[src/rtl/alu_pipe.sv]
// alu_pipe: handshaked ALU with a multi-cycle shift-add multiplier.
//
// Ports
//   clk, reset          single clock, synchronous active-high reset
//   in_valid / in_ready request handshake for a, b, op_code
//   a, b [N-1:0]        operands (shift amount is b[SHW-1:0])
//   op_code [2:0]       0 ADD, 1 SUB, 2 AND, 3 OR, 4 XOR, 5 SHL, 6 SHR, 7 MUL
//   out_valid/out_ready result handshake
//   result [N-1:0]      operation result
//   zero_f, neg_f, c_out_f, overflow_f  status flags for result
//   busy                high while a multiply is iterating
//
// Every request passes through BUSY: one cycle for the single-cycle ops,
// N shift-add iterations plus one finishing cycle for MUL. DONE holds the
// result until it is taken; a new request may be accepted in that same cycle.
module alu_pipe #(
  parameter int N   = 32,
  parameter int SHW = $clog2(N)
) (
  input  logic         clk,
  input  logic         reset,
  input  logic         in_valid,
  output logic         in_ready,
  input  logic [N-1:0] a,
  input  logic [N-1:0] b,
  input  logic [2:0]   op_code,
  output logic         out_valid,
  input  logic         out_ready,
  output logic [N-1:0] result,
  output logic         zero_f,
  output logic         neg_f,
  output logic         c_out_f,
  output logic         overflow_f,
  output logic         busy
);

  localparam logic [2:0] OP_ADD = 3'd0;
  localparam logic [2:0] OP_SUB = 3'd1;
  localparam logic [2:0] OP_AND = 3'd2;
  localparam logic [2:0] OP_OR  = 3'd3;
  localparam logic [2:0] OP_XOR = 3'd4;
  localparam logic [2:0] OP_SHL = 3'd5;
  localparam logic [2:0] OP_SHR = 3'd6;
  localparam logic [2:0] OP_MUL = 3'd7;
  localparam int         CW     = $clog2(N + 1);

  typedef enum logic [1:0] {IDLE, BUSY, DONE} state_t;

  state_t         state;
  logic [N-1:0]   opa_p0;
  logic [N-1:0]   opb_p0;
  logic [2:0]     op_p0;
  logic [2*N-1:0] acc;
  logic [2*N-1:0] mcand;
  logic [N-1:0]   mplier;
  logic [CW-1:0]  cnt;
  logic           accept;
  logic [N+1:0]   alu_p1;   // {carry, overflow, result}

  // Single-cycle operations. Shifts use an N+1-bit window so the bit that
  // falls off the end lands in the extra position and becomes the carry;
  // a zero shift leaves that position at 0.
  function automatic logic [N+1:0] alu_eval(input logic [N-1:0] x,
                                            input logic [N-1:0] y,
                                            input logic [2:0]   op);
    logic [N:0]     wide;
    logic [N-1:0]   r;
    logic [SHW-1:0] sh;
    logic           c;
    logic           v;
    wide = '0;
    r    = '0;
    c    = 1'b0;
    v    = 1'b0;
    sh   = y[SHW-1:0];
    case (op)
      OP_ADD: begin
        wide = {1'b0, x} + {1'b0, y};
        r    = wide[N-1:0];
        c    = wide[N];
        v    = (x[N-1] == y[N-1]) && (r[N-1] != x[N-1]);
      end
      OP_SUB: begin
        wide = {1'b0, x} - {1'b0, y};
        r    = wide[N-1:0];
        c    = wide[N];
        v    = (x[N-1] != y[N-1]) && (r[N-1] != x[N-1]);
      end
      OP_AND: r = x & y;
      OP_OR:  r = x | y;
      OP_XOR: r = x ^ y;
      OP_SHL: begin
        wide = {1'b0, x} << sh;
        r    = wide[N-1:0];
        c    = wide[N];
      end
      OP_SHR: begin
        wide = {x, 1'b0} >> sh;
        r    = wide[N:1];
        c    = wide[0];
      end
      default: ;
    endcase
    return {c, v, r};
  endfunction

  assign in_ready = (state == IDLE) || ((state == DONE) && out_ready);
  assign accept   = in_valid && in_ready;

  always_comb begin
    alu_p1 = alu_eval(opa_p0, opb_p0, op_p0);
  end

  // p0: capture on handshake; p1: compute / iterate, register result in DONE
  always_ff @(posedge clk) begin
    if (reset) begin
      state      <= IDLE;
      out_valid  <= 1'b0;
      busy       <= 1'b0;
      result     <= '0;
      zero_f     <= 1'b0;
      neg_f      <= 1'b0;
      c_out_f    <= 1'b0;
      overflow_f <= 1'b0;
      opa_p0     <= '0;
      opb_p0     <= '0;
      op_p0      <= OP_ADD;
      acc        <= '0;
      mcand      <= '0;
      mplier     <= '0;
      cnt        <= '0;
    end else begin
      case (state)
        IDLE: ;
        BUSY: begin
          if (op_p0 == OP_MUL) begin
            if (cnt == CW'(N)) begin
              result     <= acc[N-1:0];
              zero_f     <= (acc[N-1:0] == '0);
              neg_f      <= acc[N-1];
              c_out_f    <= |acc[2*N-1:N];
              overflow_f <= 1'b0;
              busy       <= 1'b0;
              out_valid  <= 1'b1;
              state      <= DONE;
            end else begin
              if (mplier[0]) acc <= acc + mcand;
              mcand  <= mcand << 1;
              mplier <= mplier >> 1;
              cnt    <= cnt + 1'b1;
            end
          end else begin
            result     <= alu_p1[N-1:0];
            zero_f     <= (alu_p1[N-1:0] == '0);
            neg_f      <= alu_p1[N-1];
            overflow_f <= alu_p1[N];
            c_out_f    <= alu_p1[N+1];
            out_valid  <= 1'b1;
            state      <= DONE;
          end
        end
        DONE: begin
          if (out_ready) begin
            out_valid <= 1'b0;
            state     <= IDLE;
          end
        end
        default: state <= IDLE;
      endcase

      // A handshake overrides the DONE->IDLE move, giving back-to-back issue.
      if (accept) begin
        opa_p0 <= a;
        opb_p0 <= b;
        op_p0  <= op_code;
        acc    <= '0;
        mcand  <= {{N{1'b0}}, a};
        mplier <= b;
        cnt    <= '0;
        busy   <= (op_code == OP_MUL);
        state  <= BUSY;
      end
    end
  end

endmodule
[config.mk]
export PLATFORM = ihp-sg13g2
export DESIGN_NAME = alu_pipe
export DESIGN_NICKNAME = d
export VERILOG_FILES = /design/src/rtl/alu_pipe.sv
export SDC_FILE = /design/constraint.sdc
export NUM_CORES = 1
export LEC_CHECK = 0
export ABC_AREA = 1
export BUFFER_PORTS_ARGS = -buffer_cell sg13g2_buf_4
export CORE_MARGIN = 20
export CORE_UTILIZATION = 50
export CTS_BUF_LIST = sg13g2_buf_8
export CTS_CLUSTER_SIZE = 4
export DETAILED_ROUTE_END_ITERATION = 16
export PLACE_DENSITY = 0.72
export RECOVER_POWER = 25
export SLEW_MARGIN = 10
export SYNTH_ARGS = -nofsm -noshare
export SYNTH_HDL_FRONTEND = slang
export SYNTH_SLANG_ARGS = --single-unit
[constraint.sdc]
create_clock -name clk -period 3.6 [get_ports clk]
set_input_delay 0.18 -clock clk [delete_from_list [all_inputs] [get_ports clk]]
set_output_delay 0.18 -clock clk [all_outputs]
set_load 0.01 [all_outputs]
==> results of run 1 <==
## kinds of logic after synthesis
logic type	share of synthesized area [%]
mux	1.78
xor+xnor	2.77
other cells	0.0182
flops	33.5
buf+inv	11.9
simple gates	28.8
compound gates	21.3
## worst reg2reg max path, delay by kind of cell (launching register included)
family          cells  stage delay (ns)
simple gates       42             2.63
compound gates      3             0.39
buf+inv             1             0.12
flops               1             0.21
## registers in the layout, summed over array words and instances, names as in the netlist, 2 cells and up
signal,cells
acc,64
cnt,6
mcand,64
mplier,32
op_p0,3
opa_p0,32
opb_p0,32
result,32
state,2
## per-layer routing
layer,wire [um],part of all wire (%)
Metal2,47900,47
Metal3,43700,43
Metal4,10700,10
Metal5,312,0.30
## power by group through the flow
stage	combinational, mW	clock [mW]	sequential (mW)
3_3_place_gp	1.11	0	4.36
2_1_floorplan	0.824	0	4.31
3_5_place_dp	1.12	0	4.37
5_1_grt	1.30	3.16	4.35
6_report	1.19	2.99	4.34
4_1_cts	1.14	3.01	4.34
## path summary, 6_finish.rpt
check | from | end | slack, ns | cells after the start
setup reg to reg | acc[1] | acc[60] | 0.12 | 46
hold reg to reg | mplier[1] | mplier[0] | 0.30 | 2
hold / removal | b[4] | opb_p0[4] | 0.04 | 3
setup / recovery | acc[1] | acc[60] | 0.12 | 46
## what timing repair did
action / CTS / global route
hold buffers: 8 / 2
resized for setup: 0 / 64
endpoints found under the setup margin: 0 / 17
hold endpoints to repair: 8 / 2
setup buffers: 0 / 62
## through the flow
step / worst slack (ns) / TNS (ns) / total power, mW / area (um^2)
floorplan: 0.527 / 0 / 5.13 / 41800
global placement: 0.123 / 0 / 5.47 / 42700
detailed placement: 0.0756 / 0 / 5.49 / 42700
CTS: 0.0468 / 0 / 8.48 / 45100
global route: -0.138 / -0.615 / 8.80 / 45600
finish: 0.119 / 0 / 8.52 / 45600
## cell type report
| cell class | count | area, um^2 |
|---|---|---|
| inverter | 368 | 2070 |
| timing repair buffer | 446 | 3990 |
| multi-input combinational | 2379 | 22000 |
| clock buffer | 97 | 2290 |
| tie | 272 | 1970 |
| fill | 4421 | 32100 |
| sequential | 272 | 13300 |
## cells in the mapped netlist (2+ instances only)
library cell	instances
nor2b_1	53
nand3b_1	11
buf_16	12
a21oi_1	485
buf_1	194
inv_2	18
and3_1	5
nor3_1	49
nand2_2	131
nand3_1	136
buf_4	5
o21ai_1	306
inv_4	2
a21oi_2	15
buf_8	27
a221oi_1	38
or2_1	2
inv_1	347
buf_2	2
xnor2_1	65
or4_1	3
mux2_1	38
a22oi_1	42
dfrbpq_1	272
nand2_1	462
a21o_1	5
nor2_1	361
nand4_1	14
nor2b_2	2
nand2b_1	62
and2_1	23
nand2b_2	15
nor2_2	14
nor4_1	28
xor2_1	11
==> results.txt, run 1 <==
----------------------------------------------------
[Global route]
  Layer carrying the most global-route usage ... Metal2
  Metal3 Resource Use GR ... 19.8%
  Number of global-route vias before repair ... 22,700
  Overall overflow remaining after global route ... 0
  Initial antenna violation count ... 0
  Global routing usage on Metal4 ... 1.35%
  Pin count of the biggest net entering global routing ... 17
  GRT Resource Usage Total ... 12.6%
  Global-route Metal2 utilization ... 30.6%
  Global-route wire length before repair ... 154,000 um

[Finish]
  Highest-count cells in the layout ignoring fill and taps ... a21oi_1, nand2_1, nor2_1
  Share of final-layout standard cells stronger than drive strength 1 ... 11.6%
  Area Overhead vs Synth ... 14.6%
  Filler-free cell count of the finished design ... 3,834
  Utilization after layout ... 58.7%
  Most common cell after layout, fill and taps aside ... a21oi_1
  N_diodes ... 0
  Number of nets in the layout ... 3,895

[Placement]
  Number of instances in the placed design ... 3,665
  Weighted congestion reported at the end of routability-driven placement ... 0.586
  Estimated wirelength of the detail-placed design ... 84,500 um
  Quantity of I/O buffers inserted on ports ... 109

[Logic synthesis]
  Synthesis Warnings ... 1
  Area of the mapped netlist ... 0.0398 mm^2
  Seq cells post-synth ... 272
  Top-area cell type share of the netlist area ... 33.5%
  Average size of a mapped cell ... 12.2 um^2
  Cells after synthesis ... 3,260
  Number of unique standard cell types used by synthesis ... 40
  Synth area leaders ... dfrbpq_1, a21oi_1, nand2_1
  Area leader, netlist ... dfrbpq_1
  Seq/Total Area, Yosys ... 33.5%
  Leading register cell type out of synthesis ... dfrbpq_1

[Clocking]
  Clock insertion delay at the later pin of the skew report ... 0.35 ns
  Clock edge transition at the registers on the reported setup and hold paths ... 0.03 ns
  Worst-case clock buffer depth ... 3
  Sinks on Clock Net ... 272
  H-tree levels ... 4
  CTS tree ... built
  Number of buffers created by CTS ... 85
  Master cell of the clock root buffer ... buf_8

[Floorplanning]
  X dimension of the die ... 322 um
  Number of core rows ... 73
  Height of the chip ... 322 um
  Die Area ... 0.104 mm^2
  Initial standard-cell utilization of the core ... 51.2%
  Core region area ... 0.0777 mm^2
  Number of well-tap cells placed ... 0
  Ports placed on the boundary ... 110

[Worst setup path]
  CP required ... 3.82 ns
  Worst Setup End Kind ... flop
  Family with the most delay on the worst path ... simple AND/OR/NAND/NOR gates
  Critical path arrival ... 3.70 ns
  CP max-delay cell ... dfrbpq_2
  Delay of the slowest critical-path stage ... 0.21 ns
  Most used cell along the critical path ... nand2_2
  Peak fanout along the critical path ... 4
  Critical Path Source Type ... flop
  Buffer and inverter count on the worst path ... 1
  Setup Crit Path Kind ... flop to flop

[Route]
  Average routed wire per standard cell ... 26.8 um
  Number of vias in the routed layout ... 23,900
  1st-iter DRT viols ... 1,843
  Routed wire length ... 103,000 um
  Antenna Nets Post-Route ... 0
  DRC Markers ... 0
  Vias per cell ... 6.24
  Router iterations before antenna repair ... 6

[Power and ir drop]
  Largest vdd supply drop ... 0.0137 V
  P per Cell Area ... 187 mW/mm^2
  Share of total power in the clock network ... 35.1%
  Fraction of power consumed by combinational cells ... 13.9%
  Net switching component of the power ... 1.90 mW
  P_leak ... 2220 nW
  Sequential Power Share ... 50.9%
  Internal cell power ... 6.62 mW
  Sw Share ... 22.3%

[Timing]
  Setup-violating endpoint count in the final report ... 0
  F_max ... 287 MHz
  Post-layout min period ... 3.48 ns
  Final Cycle Share ... 96.7%
  Worst clock skew ... 0.0155 ns
  Hold WS ... 0.0434 ns
  Slew Limit Headroom ... 73.1%
  Final number of hold-violating endpoints ... 0
  Number of max-slew violations in the final report ... 0
  Number of max-fanout violations in the final report ... 1
  Unrepaired setup endpoints after global routing ... true
  Slew @ Worst Pin ... 0.676 ns

[Run]
  # Max-Cap Violations ... 0

[Hold path]
  Worst min path class ... input pin to flop

[Status]
  Violations in the final reports ... fanout limit
  Run status ... finished with violations

----------------------------------------------------
Power figures use the tool's default switching activity.
==> run 2: changes to the inputs <==
GPL_ROUTABILITY_DRIVEN = 0   (was unset)
PLACE_DENSITY = 0.75   (was 0.72)
==> run 2 against run 1 <==
Clock skew fell by 0.0016 ns. Largest cell class unchanged. Global-route usage down 0.077 points. Critical path type unchanged. Final cell count is 1.0% higher. Sequential power about the same. The run still ends with fanout limit unresolved. Largest power group unchanged. First-iteration DRC count shrank 6.6%. Clock power about the same. Routed wire length fell by 0.76%.
==> results.txt, run 2 (same netlist as run 1, synthesis figures left out) <==
----------------------------------------------------
[Power and ir drop]
  P_leak ... 2190 nW
  Largest vdd supply drop ... 0.0108 V
  P per Cell Area ... 186 mW/mm^2

[Worst setup path]
  CP max-delay cell ... dfrbpq_2
  Worst Setup End Kind ... flop
  Critical Path Source Type ... flop
  Most used cell along the critical path ... nand2_2
  Peak fanout along the critical path ... 5
  CP required ... 3.82 ns
  Setup Crit Path Kind ... flop to flop
  Delay of the slowest critical-path stage ... 0.22 ns
  Critical path arrival ... 3.71 ns

[Timing]
  Worst clock skew ... 0.0139 ns
  Final number of hold-violating endpoints ... 0
  Worst setup margin ... 0.116 ns
  Slew Limit Headroom ... 76.3%
  Unrepaired setup endpoints after global routing ... true
  Number of max-fanout violations in the final report ... 1
  Number of max-slew violations in the final report ... 0
  Setup-violating endpoint count in the final report ... 0
  Post-layout min period ... 3.48 ns
  Final Cycle Share ... 96.8%
  F_max ... 287 MHz
  Slew @ Worst Pin ... 0.595 ns

[Clocking]
  CTS tree ... built
  Sinks on Clock Net ... 272
  Number of buffers created by CTS ... 85
  H-tree levels ... 4
  Worst-case clock buffer depth ... 3
  Clock insertion delay at the later pin of the skew report ... 0.35 ns
  Clock edge transition at the registers on the reported setup and hold paths ... 0.02 ns
  Master cell of the clock root buffer ... buf_8

[Global route]
  Overall overflow remaining after global route ... 0
  GRT Resource Usage Total ... 12.5%
  Number of global-route vias before repair ... 22,100
  Pin count of the biggest net entering global routing ... 17
  Initial antenna violation count ... 0
  Global-route wire length before repair ... 151,000 um

[Hold path]
  Worst min path class ... input pin to flop

[Floorplanning]
  Initial standard-cell utilization of the core ... 51.2%
  Die Area ... 0.104 mm^2
  Number of core rows ... 73
  Ports placed on the boundary ... 110
  Core region area ... 0.0777 mm^2
  X dimension of the die ... 322 um
  Number of well-tap cells placed ... 0
  Height of the chip ... 322 um

[Route]
  Vias per cell ... 6.10
  Router iterations before antenna repair ... 5
  Average routed wire per standard cell ... 26.3 um
  Routed Metal3 length ... 44,700 um
  DRC Markers ... 0
  Metal4 routed wirelength ... 8620 um
  Total routed wire length on the Metal2 layer ... 48,100 um
  1st-iter DRT viols ... 1,721
  Routed wire length ... 102,000 um
  Antenna Nets Post-Route ... 0
  Number of vias in the routed layout ... 23,600

[Status]
  Violations in the final reports ... fanout limit
  Run status ... finished with violations

[Placement]
  Number of instances in the placed design ... 3,709
  Post-place setup slack ... -0.0553 ns
  Quantity of I/O buffers inserted on ports ... 109
  Estimated wirelength of the detail-placed design ... 83,700 um

[Finish]
  Area Overhead vs Synth ... 15.3%
  Largest registers ... acc (64), mcand (64)
  Share of final-layout standard cells stronger than drive strength 1 ... 11.6%
  Filler-free cell count of the finished design ... 3,874
  N_diodes ... 0
  Highest-count cells in the layout ignoring fill and taps ... a21oi_1, nand2_1, buf_1
  Fill cells ... 4,488
  Number of nets in the layout ... 3,935
  Most common cell after layout, fill and taps aside ... a21oi_1

[Run]
  # Max-Cap Violations ... 0

----------------------------------------------------
## run 2: per-layer routing
layer | global-route usage [%] | vias to the layer above | share of wire [%]
Metal5 | 0 | - | 0.34
Metal4 | 0.799 | 47 | 8.5
Metal3 | 20.3 | 1082 | 44
Metal2 | 30.1 | 10700 | 47
Metal1 | - | 11800 | -
## run 2: final cells by class
class	count	area (um^2)	share of cell area [%]
Timing Repair Buffer	486	4320	9.42
Sequential cell	272	13400	29.1
Multi-Input combinational cell	2379	21900	47.7
Inverter	368	2060	4.50
Clock buffer	97	2290	4.98
Tie cell	272	1970	4.30
## run 2: through the flow
| step | TNS (ns) | power [mW] | util, % | hold slack [ns] | cell area, um^2 |
|---|---|---|---|---|---|
| after floorplan | 0 | 5.13 | - | 0.271 | 41800 |
| after global routing | -0.561 | 8.81 | 59.1 | 0.00263 | 45900 |
| after CTS | 0 | 8.50 | 58.4 | 0.00305 | 45400 |
| after detailed placement | -0.0553 | 5.52 | 55.3 | 0.293 | 43000 |
| after global placement | 0 | 5.51 | 55.3 | 0.287 | 43000 |
| final | 0 | 8.55 | 59.1 | 0.0414 | 45900 |
## run 2: repair_timing
action	4_1_cts	5_1_grt
setup buffers	0	56
gates resized for setup	1	54
endpoints found under the setup margin	1	18
hold buffers	5	7
hold endpoints to repair	6	7
pin swaps	0	30
## run 2: worst paths after layout
check / from / endpoint / slack, ns / cells past startpoint
worst min register to register: cnt[0] / cnt[0] / 0.30 / 2
worst min-delay path: a[13] / opa_p0[13] / 0.04 / 3
worst max register to register: opa_p0[1] / result[30] / 0.12 / 36
worst max-delay path: opa_p0[1] / result[30] / 0.12 / 36
## run 2: critical path, delay by kind of cell (launching register included)
kind                   cells  cell delay [ns]
AO/OA/AOI/OAI              8             0.85
AND/OR/NAND/NOR           25             2.00
buffers and inverters      2             0.17
flip-flops                 1             0.22
XOR/XNOR                   1             0.14
## run 2: where the power goes
group | total [mW] | internal [mW] | switching (mW)
Sequential | 4.33 | 4.24 | 0.0874
Clock | 3.00 | 1.96 | 1.04
Combinational | 1.21 | 0.417 | 0.792
Total | 8.55 | 6.63 | 1.92
==> run 3: changes to the inputs <==
MAX_ROUTING_LAYER = Metal4   (was unset)
==> run 3 against run 2 <==
The run still ends with fanout limit unresolved. Global-route usage grew 4.8 points. Final area about the same. Fmax hardly changed. Clock-buffer cell count is the same. Clock skew about the same. Combinational power about the same. Sequential cell count unchanged. Non-clock buffer count unchanged. Sequential power barely moved. Power about the same. Highest routed layer is now Metal4.
==> results.txt, run 3 (same netlist as run 1, synthesis figures left out) <==
----------------------------------------------------
[Status]
  Violations in the final reports ... fanout limit
  Run status ... finished with violations

[Timing]
  Number of max-slew violations in the final report ... 0
  Setup-violating endpoint count in the final report ... 0
  Number of max-fanout violations in the final report ... 1
  Hold WS ... 0.0433 ns
  Final number of hold-violating endpoints ... 0
  Final Cycle Share ... 96.7%
  Post-layout min period ... 3.48 ns
  F_max ... 287 MHz
  Worst clock skew ... 0.0138 ns
  Unrepaired setup endpoints after global routing ... true
  Slew Limit Headroom ... 76.3%
  Slew @ Worst Pin ... 0.595 ns

[Placement]
  Quantity of I/O buffers inserted on ports ... 109
  Estimated wirelength of the detail-placed design ... 83,700 um
  Number of instances in the placed design ... 3,709

[Power and ir drop]
  Net switching component of the power ... 1.92 mW
  Share of total power in the clock network ... 35.1%
  Sequential Power Share ... 50.7%
  P_leak ... 2180 nW
  Sw Share ... 22.4%
  Largest vdd supply drop ... 0.0109 V
  Fraction of power consumed by combinational cells ... 14.2%
  Internal cell power ... 6.63 mW
  P per Cell Area ... 186 mW/mm^2

[Clocking]
  Sinks on Clock Net ... 272
  CTS tree ... built
  Clock insertion delay at the later pin of the skew report ... 0.35 ns
  H-tree levels ... 4
  Master cell of the clock root buffer ... buf_8
  Worst-case clock buffer depth ... 3
  Number of buffers created by CTS ... 85
  Clock edge transition at the registers on the reported setup and hold paths ... 0.02 ns

[Worst setup path]
  Peak fanout along the critical path ... 5
  Setup Crit Path Kind ... flop to flop
  CP Depth ... 36
  CP max-delay cell ... dfrbpq_2
  CP required ... 3.83 ns
  Most used cell along the critical path ... nand2_2
  Worst Setup End Kind ... flop
  Critical Path Source Type ... flop
  Critical path arrival ... 3.71 ns
  Buffer and inverter count on the worst path ... 2
  Delay of the slowest critical-path stage ... 0.22 ns
  Family with the most delay on the worst path ... simple AND/OR/NAND/NOR gates
  Register-to-Register Path Depth ... 36

[Global route]
  Global routing usage on Metal4 ... 0.692%
  Global-route Metal2 utilization ... 30.2%
  Number of global-route vias before repair ... 22,300
  GRT Resource Usage Total ... 17.3%
  Metal3 Resource Use GR ... 20.3%
  Pin count of the biggest net entering global routing ... 17
  Global-route wire length before repair ... 152,000 um
  Initial antenna violation count ... 0
  Layer carrying the most global-route usage ... Metal2
  Overall overflow remaining after global route ... 0

[Route]
  1st-iter DRT viols ... 1,720
  Number of vias in the routed layout ... 23,600
  Vias per cell ... 6.10
  Average routed wire per standard cell ... 26.3 um
  Antenna Nets Post-Route ... 0
  DRC Markers ... 0
  Routed wire length ... 102,000 um
  Router iterations before antenna repair ... 5

[Floorplanning]
  Ports placed on the boundary ... 110
  Height of the chip ... 322 um
  Number of well-tap cells placed ... 0
  X dimension of the die ... 322 um
  Number of core rows ... 73
  Core region area ... 0.0777 mm^2
  Initial standard-cell utilization of the core ... 51.2%
  Die Area ... 0.104 mm^2

[Run]
  # Max-Cap Violations ... 0

[Finish]
  Utilization after layout ... 59.1%
  Fill cells ... 4,490
  N_diodes ... 0
  Highest-count cells in the layout ignoring fill and taps ... a21oi_1, nand2_1, buf_1
  Filler-free cell count of the finished design ... 3,874
  Number of nets in the layout ... 3,935
  Most common cell after layout, fill and taps aside ... a21oi_1
  Area Overhead vs Synth ... 15.3%
  Share of final-layout standard cells stronger than drive strength 1 ... 11.7%
  Largest registers ... acc (64), mcand (64)

[Hold path]
  Cell depth of the worst min-delay path ... 3
  Worst min path class ... input pin to flop

----------------------------------------------------
run 3: changes by cell type in the layout (fill, tap and decap cells not counted), sizes merged:
cell | before | now
buf | 559 | 561
dlygate4sd3 | 12 | 10
run 3: final cells by class:
type	count	area [um^2]	share of cell area, %
clock buffer	97	2290	4.98
inverter	368	2060	4.50
multi-input combinational	2379	21900	47.8
sequential	272	13400	29.1
tie	272	1970	4.30
timing repair buffer	486	4310	9.37
run 3: final timing paths:
| check | startpoint | to | slack [ns] |
|---|---|---|---|
| setup / recovery | opa_p0[1] | result[30] | 0.12 |
| hold / removal | b[14] | opb_p0[14] | 0.04 |
| setup reg to reg | opa_p0[1] | result[30] | 0.12 |
| hold reg to reg | cnt[0] | cnt[0] | 0.30 |
run 3: worst reg2reg max path, delay by kind of cell (launching register included):
| kind | cells | stage delay (ns) |
|---|---|---|
| AO/OA/AOI/OAI | 8 | 0.85 |
| AND/OR/NAND/NOR | 25 | 2.00 |
| buffers and inverters | 2 | 0.17 |
| flip-flops | 1 | 0.22 |
| XOR/XNOR | 1 | 0.14 |
run 3: power groups by stage:
stage / Clock [mW] / Sequential (mW) / Combinational [mW]
2_1_floorplan: 0 / 4.31 / 0.824
3_3_place_gp: 0 / 4.36 / 1.15
3_5_place_dp: 0 / 4.36 / 1.16
4_1_cts: 3.00 / 4.33 / 1.17
5_1_grt: 3.15 / 4.34 / 1.32
6_report: 3.00 / 4.33 / 1.21
run 3: per-stage QoR:
stage / instance area (um^2) / setup WS (ns) / TNS (ns) / power [mW]
2_1_floorplan: 41800 / 0.527 / 0 / 5.13
3_3_place_gp: 43000 / 0.0692 / 0 / 5.51
3_5_place_dp: 43000 / -0.0553 / -0.0553 / 5.52
4_1_cts: 45400 / 0.0417 / 0 / 8.50
5_1_grt: 45900 / -0.111 / -0.531 / 8.82
6_report: 45900 / 0.119 / 0 / 8.55
run 3: what timing repair did:
item	CTS	global route
hold buffers	5	5
pin swaps	0	31
setup buffers	0	58
hold endpoints to repair	6	5
resized for setup	1	59
setup endpoints to repair	1	18
run 3: per-layer routing:
| metal | wire length (um) | share of wire [%] |
|---|---|---|
| Metal3 | 45100 | 44 |
| Metal4 | 8850 | 8.7 |
| Metal2 | 47900 | 47 |
| Metal5 | 0 | 0 |
